File: src/rtl/fila_cmd.sv
// fila_cmd: push-button command front end for an 8-entry queue.
// Conditions the enqueue/dequeue buttons, turns debounced presses into
// one-cycle queue requests and tracks rejected commands.
module fila_cmd #(
    parameter int unsigned DEBOUNCE_CYCLES = 100
) (
    input  logic       clock_10KHz,
    input  logic       reset,
    input  logic       btn_enq_in,
    input  logic       btn_deq_in,
    input  logic [7:0] switches_in,
    input  logic [7:0] len_in,
    input  logic [7:0] fila_data_in,
    output logic       enqueue_out,
    output logic       dequeue_out,
    output logic [7:0] data_out,
    output logic [7:0] last_deq_out,
    output logic       busy_out,
    output logic       err_full_out,
    output logic       err_empty_out,
    output logic [3:0] reject_cnt_out
);

    localparam int unsigned DATA_W      = 8;
    localparam int unsigned REJ_W       = 4;
    localparam int unsigned CNT_W       = 16;
    localparam int unsigned NUM_BTN     = 2;
    localparam int unsigned BTN_ENQ     = 0;
    localparam int unsigned BTN_DEQ     = 1;
    localparam int unsigned QUEUE_DEPTH = 8;

    localparam logic [CNT_W-1:0]  DB_LAST   = CNT_W'(DEBOUNCE_CYCLES - 1);
    localparam logic [REJ_W-1:0]  REJ_MAX   = '1;
    localparam logic [DATA_W-1:0] LEN_LIMIT = DATA_W'(QUEUE_DEPTH);

    typedef enum logic [2:0] {
        IDLE,
        ENQ,
        ENQ_HOLD,
        DEQ,
        DEQ_WAIT,
        DEQ_CAP
    } state_t;

    // Button conditioning state, bit 0 = enqueue, bit 1 = dequeue
    logic [NUM_BTN-1:0]            sync1_q, sync1_d;
    logic [NUM_BTN-1:0]            sync2_q, sync2_d;
    logic [NUM_BTN-1:0]            db_q, db_d;
    logic [NUM_BTN-1:0]            db_prev_q, db_prev_d;
    logic [NUM_BTN-1:0][CNT_W-1:0] cnt_q, cnt_d;
    logic [NUM_BTN-1:0]            btn_evt_c;

    // Command FSM and output registers
    state_t              state_q, state_d;
    logic                hold_q, hold_d;
    logic                enq_q, enq_d;
    logic                deq_q, deq_d;
    logic                busy_q, busy_d;
    logic [DATA_W-1:0]   data_q, data_d;
    logic [DATA_W-1:0]   last_q, last_d;
    logic                err_full_q, err_full_d;
    logic                err_empty_q, err_empty_d;
    logic [REJ_W-1:0]    rej_q, rej_d;
    logic [REJ_W-1:0]    rej_inc_c;

    // Synchronize raw buttons and accept a new level only after it has held steady
    always_comb begin
        sync1_d   = {btn_deq_in, btn_enq_in};
        sync2_d   = sync1_q;
        db_d      = db_q;
        db_prev_d = db_q;
        cnt_d     = '0;
        for (int i = 0; i < int'(NUM_BTN); i++) begin
            if (sync2_q[i] != db_q[i]) begin
                if (cnt_q[i] == DB_LAST) begin
                    db_d[i] = sync2_q[i];
                end else begin
                    cnt_d[i] = cnt_q[i] + CNT_W'(1);
                end
            end
        end
    end

    // Button conditioning registers
    always_ff @(posedge clock_10KHz or posedge reset) begin
        if (reset) begin
            sync1_q   <= '0;
            sync2_q   <= '0;
            db_q      <= '0;
            db_prev_q <= '0;
            cnt_q     <= '0;
        end else begin
            sync1_q   <= sync1_d;
            sync2_q   <= sync2_d;
            db_q      <= db_d;
            db_prev_q <= db_prev_d;
            cnt_q     <= cnt_d;
        end
    end

    // One-cycle command event on each debounced press (release is ignored)
    assign btn_evt_c = db_q & ~db_prev_q;

    assign rej_inc_c = (rej_q == REJ_MAX) ? rej_q : rej_q + REJ_W'(1);

    // Next state and registered outputs; request pulses are taken from the
    // current state so they trail the state by one cycle, which fixes the
    // dequeue capture at three edges after the edge that raised dequeue_out
    always_comb begin
        state_d     = state_q;
        hold_d      = 1'b0;
        data_d      = data_q;
        last_d      = last_q;
        err_full_d  = err_full_q;
        err_empty_d = err_empty_q;
        rej_d       = rej_q;

        case (state_q)
            IDLE: begin
                if (btn_evt_c[BTN_ENQ]) begin
                    if (len_in < LEN_LIMIT) begin
                        data_d      = switches_in;
                        err_full_d  = 1'b0;
                        err_empty_d = 1'b0;
                        state_d     = ENQ;
                    end else begin
                        err_full_d = 1'b1;
                        rej_d      = rej_inc_c;
                    end
                end else if (btn_evt_c[BTN_DEQ]) begin
                    if (len_in != '0) begin
                        err_full_d  = 1'b0;
                        err_empty_d = 1'b0;
                        state_d     = DEQ;
                    end else begin
                        err_empty_d = 1'b1;
                        rej_d       = rej_inc_c;
                    end
                end
            end
            ENQ: begin
                state_d = ENQ_HOLD;
            end
            ENQ_HOLD: begin
                if (hold_q) begin
                    state_d = IDLE;
                end else begin
                    hold_d = 1'b1;
                end
            end
            DEQ: begin
                state_d = DEQ_WAIT;
            end
            DEQ_WAIT: begin
                if (hold_q) begin
                    state_d = DEQ_CAP;
                end else begin
                    hold_d = 1'b1;
                end
            end
            DEQ_CAP: begin
                last_d  = fila_data_in;
                state_d = IDLE;
            end
            default: begin
                state_d = IDLE;
            end
        endcase

        enq_d  = (state_q == ENQ);
        deq_d  = (state_q == DEQ);
        busy_d = (state_d != IDLE);
    end

    // FSM state and output registers
    always_ff @(posedge clock_10KHz or posedge reset) begin
        if (reset) begin
            state_q     <= IDLE;
            hold_q      <= 1'b0;
            enq_q       <= 1'b0;
            deq_q       <= 1'b0;
            busy_q      <= 1'b0;
            data_q      <= '0;
            last_q      <= '0;
            err_full_q  <= 1'b0;
            err_empty_q <= 1'b0;
            rej_q       <= '0;
        end else begin
            state_q     <= state_d;
            hold_q      <= hold_d;
            enq_q       <= enq_d;
            deq_q       <= deq_d;
            busy_q      <= busy_d;
            data_q      <= data_d;
            last_q      <= last_d;
            err_full_q  <= err_full_d;
            err_empty_q <= err_empty_d;
            rej_q       <= rej_d;
        end
    end

    assign enqueue_out    = enq_q;
    assign dequeue_out    = deq_q;
    assign data_out       = data_q;
    assign last_deq_out   = last_q;
    assign busy_out       = busy_q;
    assign err_full_out   = err_full_q;
    assign err_empty_out  = err_empty_q;
    assign reject_cnt_out = rej_q;

endmodule

File: config.mk
export PLATFORM = ihp-sg13g2
export DESIGN_NAME = fila_cmd
export DESIGN_NICKNAME = d
export VERILOG_FILES = /design/src/rtl/fila_cmd.sv
export SDC_FILE = /design/constraint.sdc
export NUM_CORES = 1
export LEC_CHECK = 0
export BUFFER_PORTS_ARGS = -buffer_cell sg13g2_buf_2
export CORE_UTILIZATION = 25
export DETAILED_ROUTE_END_ITERATION = 12
export GPL_TIMING_DRIVEN = 0
export HOLD_SLACK_MARGIN = 0.15
export SLEW_MARGIN = 20
export SYNTH_ARGS = -nofsm -noshare
export SYNTH_HDL_FRONTEND = slang
export SYNTH_SLANG_ARGS = --single-unit
File: constraint.sdc
create_clock -name clock_10KHz -period 1.65 [get_ports clock_10KHz]
set_clock_uncertainty 0.2 [all_clocks]
set_input_delay 0.165 -clock clock_10KHz [delete_from_list [all_inputs] [get_ports clock_10KHz]]
set_output_delay 0.165 -clock clock_10KHz [all_outputs]
set_load 0.03 [all_outputs]
Word level (Yosys, flattened, before mapping)
Index checks and enable logic that the tools add are counted.
{ "word_totals": {"in_bits": 28, "ff_bits": 69} }
{ "op_classes": {"mux": 26, "reduce_logical": 12, "order_cmp": 1, "n_eq_ne": 13, "n_bitwise": 2, "n_addsub": 3} }
{ "op_table": {"columns": ["cell", "count"], "rows": [
  ["$mux 16", 4],
  ["$add 16x1->16 const B", 2],
  ["$eq 16x7->1 const B", 2],
  ["$mux 4", 5],
  ["$mux 3", 6],
  ["$pmux 3 s5", 1],
  ["$mux 1", 10],
  ["$reduce_and 3->1", 3],
  ["$lt 8x4->1 const B", 1],
  ["$reduce_bool 8->1", 1],
  ["$eq 3x2->1 const B", 2],
  ["$eq 3x3->1 const B", 2],
  ["$add 4x1->4 const B", 1],
  ["$eq 4x4->1 const B", 1],
  ["$ne 2x2->1 const B", 2],
  ["$reduce_and 2->1", 2],
  ["$reduce_and 4->1", 1],
  ["$reduce_bool 2->1", 2],
  ["$eq 3x1->1 const B", 1],
  ["$logic_not 3->1", 1],
  ["$reduce_bool 3->1", 1],
  ["$and 2x2->2", 1],
  ["$ne 1x1->1", 2],
  ["$ne 2x1->1 const B", 1],
  ["other kinds (2)", 2]
]} }

Longest topological paths before layout
Gate-level depths: netlist of the first run.
{ "logic_depth": {"word_depth": 6, "mapped_depth": 6} }

Worst setup path before layout of the first run
OpenSTA, ideal clock, no wires.
{ "synth_path": {"path_kind": "reg-to-reg", "start": "register state_q[1]", "end": "register data_q[0] (netlist: data_out[0])", "stages_incl_launch_ff": 5, "path_slack_ns": 0.338, "arrival_ns": 0.990, "n_path_buf": 0, "setup_time_ns": 0.122, "t_required_ns": 1.328, "cell_sequence": "dfrbpq_1 > nor2_2 > nand2b_2 > nor4_2 > mux2_1"} }
{ "synth_between": {"elab_chain_cells": 2} }
{ "synth_rtl": {"columns": ["item", "line", "rtl"], "rows": [
  ["from (decl)", "54", "state_t state_q, state_d;"],
  ["from (signal assigned)", "189", "state_q <= state_d;"],
  ["$logic_not 3->1", "118", "case (state_q)"],
  ["$reduce_and 3->1 (no source line)", null, null],
  ["to (signal assigned)", "194", "data_q <= data_d;"],
  ["to (decl)", "59", "logic [DATA_W-1:0] data_q, data_d;"]
]} }
No other way between the ends.
A chain may end at the register's enable or synchronous reset.

Worst setup path in the final report of the first run
{ "layout_path": {"start": "input port len_in[3]", "end": "register err_full_q (netlist: err_full_out)"} }
{ "layout_between": {"elab_chain_cells": 3} }
{ "layout_rtl": {"columns": ["item", "line", "rtl"], "rows": [
  ["from (decl)", "12", "input logic [7:0] len_in,"],
  ["$lt 8x4->1 or $reduce_bool 8->1 (tied branches)", "121, 131", null],
  ["$mux 1 or $reduce_bool 2->1 (tied branches)", null, null],
  ["$mux 1 or $reduce_and 3->1 (tied branches)", null, null],
  ["to (signal assigned)", "196", "err_full_q <= err_full_d;"],
  ["to (decl)", "61", "logic err_full_q, err_full_d;"]
]} }
Parallel ways exist; a longest one is shown, timed or not.

==> flow_metrics.tcl, run 1 <==
set metrics [dict create \
    status "finished with violations" \
    violated_checks "max-fanout violations" \
    route.antenna.remaining_nets 0 \
    final_period_minus_worst_setup_slack_ns 1.568 \
    setup_violating_endpoint_count_in_the_final_report 0 \
    timing.fmax_ghz 0.6377 \
    fanout_violations 1 \
    floorplan.die.width_um 185.6 \
    synth.yosys.seq_area_share 0.5958 \
    cts.sink_count 69 \
    arrival_ns 1.54 \
    post-route-period-util 0.9504 \
    report.final.hold_viol_count 0 \
    area_growth_syn_to_layout_pct 44.16 \
    post_cts_resize_count 0 \
    overall_fraction_of_global_route_tracks_in_use 0.04418 \
    first_pass_iters 4 \
    die-area_um2 34460 \
    cts.root.buffer_cell "sg13g2_buf_8" \
    max_cap_viol_count 0 \
    remaining_drc_errors 0 \
    netlist-cell-type-count 30 \
    place.gp.congestion 0.4540 \
    crit_path_end "err_full_out" \
    number_of_global_route_vias_before_repair 2649 \
    irDropWorstVdd_mv 5.639 \
    fp.coreArea_um2 22150 \
    tritoncts.num_buffers 17 \
    criticalPathCategory "in2reg" \
    worst_hold_path_type "reg2reg" \
    initial_core_util 0.2562 \
    postSynthAreaPerCell_um2 20.48 \
    finalMaxSlewViolations 0 \
    crit_path_start "len_in[3]" \
    hold_path_stages 2 \
    insertedDiodeCount 0 \
    hold_ws_ns 0.1488 \
    fin_setup_tns_ns 0 \
    cts_max_level 4 \
    reg2reg_to "cnt_q[29]" \
    mappedNetlistArea_um2 5674 \
    layout.nets 460 \
    critical_path.endpoint_type "flop" \
    routed_wire_length_per_instance_um 24.44 \
    dpl.hpwl_mm 7.171 \
    grt_remaining_overflow 0 \
    postSynthNetCount 305 \
    worst_setup_hold_path_clk_slew_ns 0.03 \
    rows 39 \
    cp_slowest_cell "sg13g2_dlygate4sd3_1" \
    drive_above_1_share 0.1859 \
    rsz_0062_raised_after_global_routing "no" \
    io_buffer_count 52 \
    grt_first_pass_wirelength_mm 17.25 \
    worst-slew-pin-transition_ns 0.3653 \
    antenna_violations_before_repair 0 \
    cell_chain_of_the_critical_path "dlygate4sd3_1 > buf_2 > nor4_2 > a21oi_1 > dlygate4sd3_1 > o21ai_1 > a21o_1" \
    cp_data_required_time_ns 1.63 \
    p_per_area_nw_per_um2 551.8 \
    grt_max_degree 17 \
    start_kind "input port" \
    final_util 0.3693 \
    power.static_leakage_nw 941.6 \
    drt-total-wl_mm 10.78 \
    maxSlewHeadroom 0.8543 \
    reg2regPathDepth 7 \
    synth_warnings 1 \
    drt_first_iter_violations 139 \
    tapCellCount 0 \
    detail_route.vias_per_cell 5.796 \
    die_height_um 185.6 \
    cp_max_fo 4 \
    ctsLongestPathBuffers 2 \
    boundaryPins 53 \
    synth-seq-cells 69 \
    clock_latency_ns 0.29 \
    rr_startpoint "cnt_q[18]" \
    worst-r2r-setup-slack_ns 0.10 \
    gate_count_post_synth 277 \
    vias 2556 \
    cts_tree "done" \
    critical_path.max_stage_delay_ns 0.41 \
    crit_path_frequent_cell "sg13g2_dlygate4sd3_1" \
]
## through the flow
step                instance area [um2]  power, mW  worst slack, ns  instances
global placement                   6147      2.406           0.1169        329
finish                             8179      4.513          0.08179        441
CTS                                8134      4.549          0.01554        438
detailed placement                 6263      2.415          0.02672        345
global route                       8179      4.636         0.004235        441
floorplan                          5675      2.361           0.3377        277
## cells by family (layout without fill, tap and decap cells)
family          after synthesis  count (layout)  synth area share
buf+inv                      15             179           0.02303
flops                        69              69            0.5958
xor+xnor                     21              21           0.05373
compound gates               41              41           0.06844
mux                          21              21           0.06716
simple gates                110             110            0.1919
## how the worst min path moves through the flow
stage | start | endpoint | slack, ns
floorplan | sync1_q[0] | sync2_q[0] | -0.02
CTS | btn_deq_in | sync1_q[1] | 0.15
global route | btn_deq_in | sync1_q[1] | 0.16
finish | cnt_q[17] | cnt_q[17] | 0.15
global placement | sync1_q[0] | sync2_q[0] | -0.01
detailed placement | sync1_q[0] | sync2_q[0] | -0.01
## cells in the final DEF, fill, tap and decap left out
cell | Yosys | layout
sg13g2_and4_1 | 6 | 6
sg13g2_nor3_1 | 1 | 1
sg13g2_nor4_1 | 6 | 6
sg13g2_or2_1 | 1 | 1
sg13g2_or4_1 | 2 | 2
sg13g2_nor2b_1 | 4 | 4
sg13g2_nor2_2 | 1 | 1
sg13g2_xnor2_1 | 7 | 7
sg13g2_o21ai_1 | 17 | 17
sg13g2_a221oi_1 | 1 | 1
sg13g2_nand2b_2 | 1 | 1
sg13g2_nand4_1 | 10 | 10
sg13g2_mux2_1 | 21 | 21
sg13g2_nand3b_1 | 1 | 1
sg13g2_nand3_1 | 15 | 15
sg13g2_buf_1 | 3 | 20
sg13g2_a21oi_1 | 20 | 20
sg13g2_or3_1 | 11 | 11
sg13g2_nor4_2 | 3 | 3
sg13g2_dlygate4sd3_1 | 0 | 65
sg13g2_nand2_1 | 16 | 16
sg13g2_a21o_1 | 3 | 3
sg13g2_buf_8 | 1 | 3
sg13g2_nor2_1 | 23 | 23
sg13g2_dfrbpq_1 | 69 | 69
sg13g2_xor2_1 | 14 | 14
sg13g2_buf_4 | 2 | 3
sg13g2_inv_1 | 7 | 17
sg13g2_buf_16 | 0 | 16
sg13g2_and2_1 | 5 | 5
sg13g2_inv_2 | 0 | 1
sg13g2_nand2b_1 | 4 | 4
sg13g2_buf_2 | 2 | 54
## critical path, delay by kind of cell
family | cells | cell delay [ns]
buffers and inverters | 3 | 0.86
and+or+nand+nor | 1 | 0.21
AOI/OAI and AO/OA | 3 | 0.30
## cells in the mapped netlist
master           count  share of area
sg13g2_buf_1         3         0.0038
sg13g2_a21oi_1      20          0.032
sg13g2_buf_8         1         0.0042
sg13g2_nor4_1        6          0.012
sg13g2_inv_1         7         0.0067
sg13g2_nand2b_1      4         0.0064
sg13g2_nor2_2        1         0.0019
sg13g2_a21o_1        3         0.0067
sg13g2_nor2b_1       4         0.0064
sg13g2_nand4_1      10          0.019
sg13g2_nand3_1      15          0.024
sg13g2_nand2b_2      1         0.0026
sg13g2_nand3b_1      1         0.0022
sg13g2_dfrbpq_1     69           0.60
sg13g2_nor4_2        3          0.012
sg13g2_nor3_1        1         0.0016
sg13g2_xnor2_1       7          0.018
sg13g2_buf_2         2         0.0032
sg13g2_nor2_1       23          0.029
sg13g2_and4_1        6          0.015
sg13g2_or2_1         1         0.0016
sg13g2_and2_1        5         0.0080
sg13g2_or3_1        11          0.025
sg13g2_buf_4         2         0.0051
sg13g2_a221oi_1      1         0.0026
sg13g2_mux2_1       21          0.067
sg13g2_o21ai_1      17          0.027
sg13g2_xor2_1       14          0.036
sg13g2_or4_1         2         0.0051
sg13g2_nand2_1      16          0.020
## sequential cells by signal, summed over array words and instances (netlist names)
signal	flops
err_empty_out	1
last_deq_out	8
err_full_out	1
state_q	3
data_out	8
cnt_q	32
db_prev_d	2
enqueue_out	1
busy_out	1
hold_q	1
dequeue_out	1
sync1_q	2
db_prev_q	2
sync2_q	2
reject_cnt_out	4
## repair_timing
| item | CTS | global route |
|---|---|---|
| hold buffers | 65 | 0 |
| setup endpoints to repair | 1 | 15 |
| pin swaps | 1 | 3 |
| setup buffers | 0 | 4 |
| endpoints found under the hold margin | 48 | 0 |
## per-layer routing
metal / global-route usage / wire, um / vias up
Metal1: - / - / 1369
Metal2: 0.1172 / 6168 / 1135
Metal3: 0.06489 / 4351 / 52
Metal4: 0.0001302 / 260 / 0
Metal5: 0 / 0 / -
## area by class of cell
class                      instances  area [um2]
buffer                             7       85.28
clock buffer                      17       749.3
clock inverter                    11       59.88
fill                            1348       13970
inverter                           7       39.92
multi-input combinational        193        2163
sequential                        69        3380
timing repair buffer             137        1702
## report_power, final
group | switching (mW) | internal (mW) | total, mW
Clock | 0.585 | 1.47 | 2.05
Sequential | 0.0137 | 2.28 | 2.29
Combinational | 0.0676 | 0.0975 | 0.165
(Power assumes the default switching activity.)
==> run 2: changes to the inputs <==
- CORE_MARGIN: default -> 24
- CTS_CLUSTER_DIAMETER: default -> 150
- PLACE_DENSITY: default -> 0.43
==> run 2 against run 1 <==
The run still ends with max-fanout violations unresolved. Global-route usage fell by 0.40 points. Via count fell by 1.1%. Hold slack got worse by 0.0036 ns. Sequential power barely moved. Cell area rose by 0.22%. Fmax fell by 1.7%. Critical path type unchanged. Worst setup slack got worse by 0.028 ns. First-iteration DRC count fell by 57%. Non-clock buffer count rose by 2. Power rose by 0.48%.
==> flow_metrics.tcl, run 2 (synthesis gave the netlist of run 1 again) <==
set metrics [dict create \
    cts_tree "done" \
    place.gp.congestion 0.4971 \
    routedLengthmetal2_mm 6.362 \
    setup_violating_endpoint_count_in_the_final_report 0 \
    routed_wire_length_per_instance_um 25.11 \
    cts.root.buffer_cell "sg13g2_buf_8" \
    insertedDiodeCount 0 \
    rsz_0062_raised_after_global_routing "no" \
    crit_cells 7 \
    arrival_ns 1.58 \
    report.final.hold_viol_count 0 \
    post-route-period-util 0.9674 \
    drt-total-wl_mm 11.12 \
    number_of_global_route_vias_before_repair 2815 \
    vias 2527 \
    reg2regPathDepth 7 \
    floorplan.die.width_um 198.6 \
    routed_metal3_length_mm 4.739 \
    violated_checks "max-fanout violations" \
    worst_hold_path_type "in2async" \
    critical_path.endpoint_type "flop" \
    grt_first_pass_wirelength_mm 17.94 \
    cp_max_fo 4 \
    boundaryPins 53 \
    fanout_violations 1 \
    worst_setup_hold_path_clk_slew_ns 0.03 \
    rows 39 \
    total_switching_power_uw 687.1 \
    critical-path-top-delay-family "buffers and inverters" \
    critical_path.max_stage_delay_ns 0.41 \
    antenna_violations_before_repair 0 \
    irDropWorstVdd_mv 7.376 \
    crit_path_frequent_cell "sg13g2_dlygate4sd3_1" \
    drt_first_iter_violations 60 \
    max_cap_viol_count 0 \
    swShare 0.1515 \
    cp_slowest_cell "sg13g2_dlygate4sd3_1" \
    area_growth_syn_to_layout_pct 44.48 \
    finalMaxSlewViolations 0 \
    tapCellCount 0 \
    route.antenna.remaining_nets 0 \
    io_buffer_count 52 \
    layout.cells.most_common "sg13g2_dfrbpq_1" \
    layout.nets 462 \
    cp_data_required_time_ns 1.63 \
    timing.fmax_ghz 0.6265 \
    die_height_um 198.6 \
    maxSlewHeadroom 0.8671 \
    remaining_drc_errors 0 \
    ctsLongestPathBuffers 2 \
    largest_reg_flops 32 \
    commonest_non_fill_non_tap_cells_in_the_layout "69 x sg13g2_dfrbpq_1, 66 x sg13g2_dlygate4sd3_1, 55 x sg13g2_buf_2, 23 x sg13g2_nor2_1" \
    grt_remaining_overflow 0 \
    clock_latency_ns 0.29 \
    detail_route.vias_per_cell 5.704 \
    cell_internal_pwr_mw 3.847 \
    status "finished with violations" \
    pwr-share-clk 0.458 \
    fp.coreArea_um2 22150 \
    metal4WireLength_um 20 \
    initial_core_util 0.2562 \
    pre_cts_slack_ns 0.06285 \
    dpl.hpwl_mm 7.820 \
    comb_power_share 0.036 \
    overall_fraction_of_global_route_tracks_in_use 0.04020 \
    fin_setup_tns_ns 0 \
    start_kind "input port" \
    die-area_um2 39460 \
    fillerInstances 1397 \
    p_per_area_nw_per_um2 553.2 \
    cell_chain_of_the_critical_path "dlygate4sd3_1 > buf_2 > nor4_2 > a21oi_1 > dlygate4sd3_1 > o21ai_1 > a21o_1" \
    seqPwrFrac 0.506 \
    cts.sink_count 69 \
    cts_max_level 4 \
    timing.critical_path.buf_inv 3 \
    max_flop_register "cnt_q" \
    tritoncts.num_buffers 17 \
    crit_path_start "len_in[5]" \
    worst-slew-pin-transition_ns 0.3333 \
    rr_startpoint "cnt_q[17]" \
    drive_above_1_share 0.1851 \
    criticalPathCategory "in2reg" \
    final_period_minus_worst_setup_slack_ns 1.596 \
    power.static_leakage_nw 933.6 \
    setup_slack_ns 0.05387 \
    grt_max_degree 17 \
    first_pass_iters 4 \
]
run 2: changes by cell type in the layout (fill, tap and decap cells not counted):
cell / previous run / this run
sg13g2_buf_1: 20 / 21
sg13g2_buf_2: 54 / 55
sg13g2_buf_4: 3 / 2
sg13g2_dlygate4sd3_1: 65 / 66
run 2: what timing repair did:
action	CTS	global route
endpoints found under the setup margin	0	18
setup buffers	0	3
hold buffers	66	0
gates resized for setup	0	1
hold endpoints to repair	44	0
run 2: final cells by class:
cell class / instances / area, um2 / share of cell area
clock inverters: 11 / 59.88 / 0.007304
inverters: 7 / 39.92 / 0.004869
clock buffers: 17 / 749.3 / 0.09141
repair buffers: 138 / 1711 / 0.2087
multi-input cells: 193 / 2163 / 0.2638
flip-flops and latches: 69 / 3380 / 0.4124
plain buffers: 8 / 94.35 / 0.01151
run 2: per-stage QoR:
step                      cells  cell area [um2]  hold WS, ns    util  power, mW
after detailed placement    346             6271     -0.01091  0.2831      2.419
after global placement      329             6147     -0.01232  0.2775      2.412
after global routing        443             8197       0.1702  0.3701      4.662
final                       443             8197       0.1452  0.3701      4.535
after CTS                   440             8158       0.1500  0.3683      4.576
after floorplan             277             5675     -0.01642       -      2.361
run 2: worst paths after layout:
path,endpoint,slack [ns]
worst max-delay path,err_full_out,0.05
worst min-delay path,state_q[1],0.15
worst max register to register,cnt_q[29],0.11
worst min register to register,cnt_q[29],0.15
max in group asynchronous,cnt_q[24],0.72
min in group clock_10KHz,cnt_q[29],0.15
run 2: metal layers:
layer	global-route usage	vias up	part of all wire
Metal1	-	1370	-
Metal2	0.1020	1149	0.57
Metal4	0	0	0.0018
Metal3	0.06301	8	0.43
Metal5	0	-	0
run 2: tightest hold or removal path, stage by stage:
cell	delay (ns)
sg13g2_buf_2	0.06
sg13g2_inv_2	0.02
sg13g2_buf_1	0.13
sg13g2_buf_1	0.15
run 2: power by group through the flow:
stage          sequential, mW  combinational (mW)  clock, mW
2_1_floorplan            2.32              0.0397          0
3_3_place_gp             2.32              0.0963          0
3_5_place_dp             2.31               0.105          0
4_1_cts                  2.29               0.169       2.11
5_1_grt                  2.30               0.182       2.18
6_report                 2.29               0.165       2.08
==> run 3: changes to the inputs <==
- CAP_MARGIN: default -> 20
- GPL_TIMING_DRIVEN: 0 -> default
- PLACE_DENSITY: 0.43 -> 0.42
- clock period: 1.65 -> 2 ns (I/O delays scaled with it)
==> run 3 against run 2 <==
The flow still finishes with violations (max-fanout violations). Sequential power is 17% lower. Non-clock buffer count is 10 lower. Critical path type unchanged. Via count is 2.2% lower. Power is 18% lower.
==> flow_metrics.tcl, run 3 (synthesis gave the netlist of run 1 again) <==
set metrics [dict create \
    dp.cells 339 \
    cts.sink_count 69 \
    boundaryPins 53 \
    cts_max_level 4 \
    report.final.hold_viol_count 0 \
    commonest_non_fill_non_tap_cells_in_the_layout "69 x sg13g2_dfrbpq_1, 65 x sg13g2_dlygate4sd3_1, 54 x sg13g2_buf_2, 23 x sg13g2_nor2_1, 21 x sg13g2_mux2_1" \
    fanout_violations 1 \
    hold_path_stages 1 \
    die-area_um2 39460 \
    cp_data_required_time_ns 1.97 \
    initial_core_util 0.2562 \
    worst-slew-pin-transition_ns 0.3728 \
    routed_wire_length_per_instance_um 25.12 \
    area_growth_syn_to_layout_pct 42.44 \
    cell_internal_pwr_mw 3.168 \
    die_height_um 198.6 \
    cts.root.buffer_cell "sg13g2_buf_8" \
    seqPwrFrac 0.507 \
    fp.coreArea_um2 22150 \
    hold_path.startpoint "err_empty_out" \
    worst_setup_hold_path_clk_slew_ns 0.03 \
    vias 2471 \
    violated_checks "max-fanout violations" \
    floorplan.die.width_um 198.6 \
    setup_slack_ns 0.1225 \
    p_per_area_nw_per_um2 461.6 \
    start_kind "input port" \
    ctsLongestPathBuffers 2 \
    cp_max_fo 4 \
    post-route-period-util 0.9388 \
    max_cap_viol_count 0 \
    clock_latency_ns 0.29 \
    criticalPathCategory "in2reg" \
    tritoncts.num_buffers 17 \
    power.static_leakage_nw 941.4 \
    finish.instance_area_um2 8081 \
    arrival_ns 1.85 \
    max_flop_register "cnt_q" \
    dpl.hpwl_mm 7.493 \
    tapCellCount 0 \
    grt_remaining_overflow 0 \
    comb_power_share 0.035 \
    critical_path.endpoint_type "flop" \
    rr_startpoint "state_q[1]" \
    rsz_0062_raised_after_global_routing "no" \
    maxSlewHeadroom 0.8513 \
    first_pass_iters 5 \
    route.antenna.remaining_nets 0 \
    drive_above_1_share 0.1778 \
    insertedDiodeCount 0 \
    place.gp.congestion 0.4962 \
    pre_cts_slack_ns 0.4873 \
    remaining_drc_errors 0 \
    worst_hold_path_type "reg2reg" \
    grt_max_degree 17 \
    final_period_minus_worst_setup_slack_ns 1.878 \
    layout.cells.non_filler 433 \
    timing.fmax_ghz 0.5326 \
    finalMaxSlewViolations 0 \
    detail_route.vias_per_cell 5.707 \
    antenna_violations_before_repair 0 \
    rows 39 \
    layout.cells.most_common "sg13g2_dfrbpq_1" \
    fin_setup_tns_ns 0 \
    crit_path_start "len_in[1]" \
    drt_first_iter_violations 85 \
    drt-total-wl_mm 10.88 \
    irDropWorstVdd_mv 4.980 \
    layout.nets 452 \
    overall_fraction_of_global_route_tracks_in_use 0.03906 \
    io_buffer_count 52 \
    total_switching_power_uw 561.7 \
    grt_first_pass_wirelength_mm 17.50 \
    swShare 0.1506 \
    pwr-share-clk 0.458 \
    number_of_global_route_vias_before_repair 2705 \
    reg2regPathDepth 6 \
    status "finished with violations" \
    dpl-instance-area_um2 6187 \
    cts_tree "done" \
    setup_violating_endpoint_count_in_the_final_report 0 \
    largest_reg_flops 32 \
    hold_ws_ns 0.1472 \
]
[run 3: routing by layer]
| metal | routed length [um] | part of all wire | global-route usage | up-vias |
|---|---|---|---|---|
| Metal1 | - | - | - | 1347 |
| Metal2 | 6225 | 0.57 | 0.1017 | 1105 |
| Metal3 | 4536 | 0.42 | 0.05923 | 19 |
| Metal4 | 115 | 0.011 | 0 | 0 |
| Metal5 | 0 | 0 | 0 | - |
[run 3: final cells by class]
cell class,instances,area (um2)
clock buffers,17,749.3
clock inverters,11,59.88
inverters,7,38.10
flip-flops and latches,69,3380
repair buffers,136,1691
multi-input cells,193,2163
fillers,1389,14070
[run 3: path summary, 6_finish.rpt]
| kind | to | slack, ns |
|---|---|---|
| min in group asynchronous | sync1_q[1] | 0.43 |
| setup reg to reg | data_out[2] | 0.28 |
| max in group asynchronous | data_out[7] | 0.60 |
| hold reg to reg | err_empty_out | 0.15 |
| hold / removal | err_empty_out | 0.15 |
| setup / recovery | err_full_out | 0.12 |
[run 3: power by group through the flow]
stage                     logic [mW]  clock network (mW)  registers, mW
after global routing           0.143                1.81           1.89
after CTS                      0.132                1.75           1.89
after floorplan               0.0326                   0           1.92
after global placement        0.0844                   0           1.91
final                          0.130                1.71           1.89
after detailed placement      0.0849                   0           1.91
[run 3: stage by stage]
stage	power [mW]	util
global placement	1.992	0.2793
floorplan	1.951	-
detailed placement	1.993	0.2793
finish	3.730	0.3649
global route	3.846	0.3649
CTS	3.769	0.3638
[run 3: repair_timing]
item	CTS	global route
gates resized for setup	0	0
hold buffers	65	0
setup buffers	0	1
endpoints found under the hold margin	45	0
endpoints found under the setup margin	0	8
[run 3: critical path, stage by stage]
cell and delay (ns):
sg13g2_dlygate4sd3_1 0.36, sg13g2_buf_2 0.08, sg13g2_nor4_2 0.08, sg13g2_dlygate4sd3_1 0.44, sg13g2_a21oi_1 0.11, sg13g2_o21ai_1 0.11
sg13g2_a21o_1 0.12, sg13g2_dlygate4sd3_1 0.36
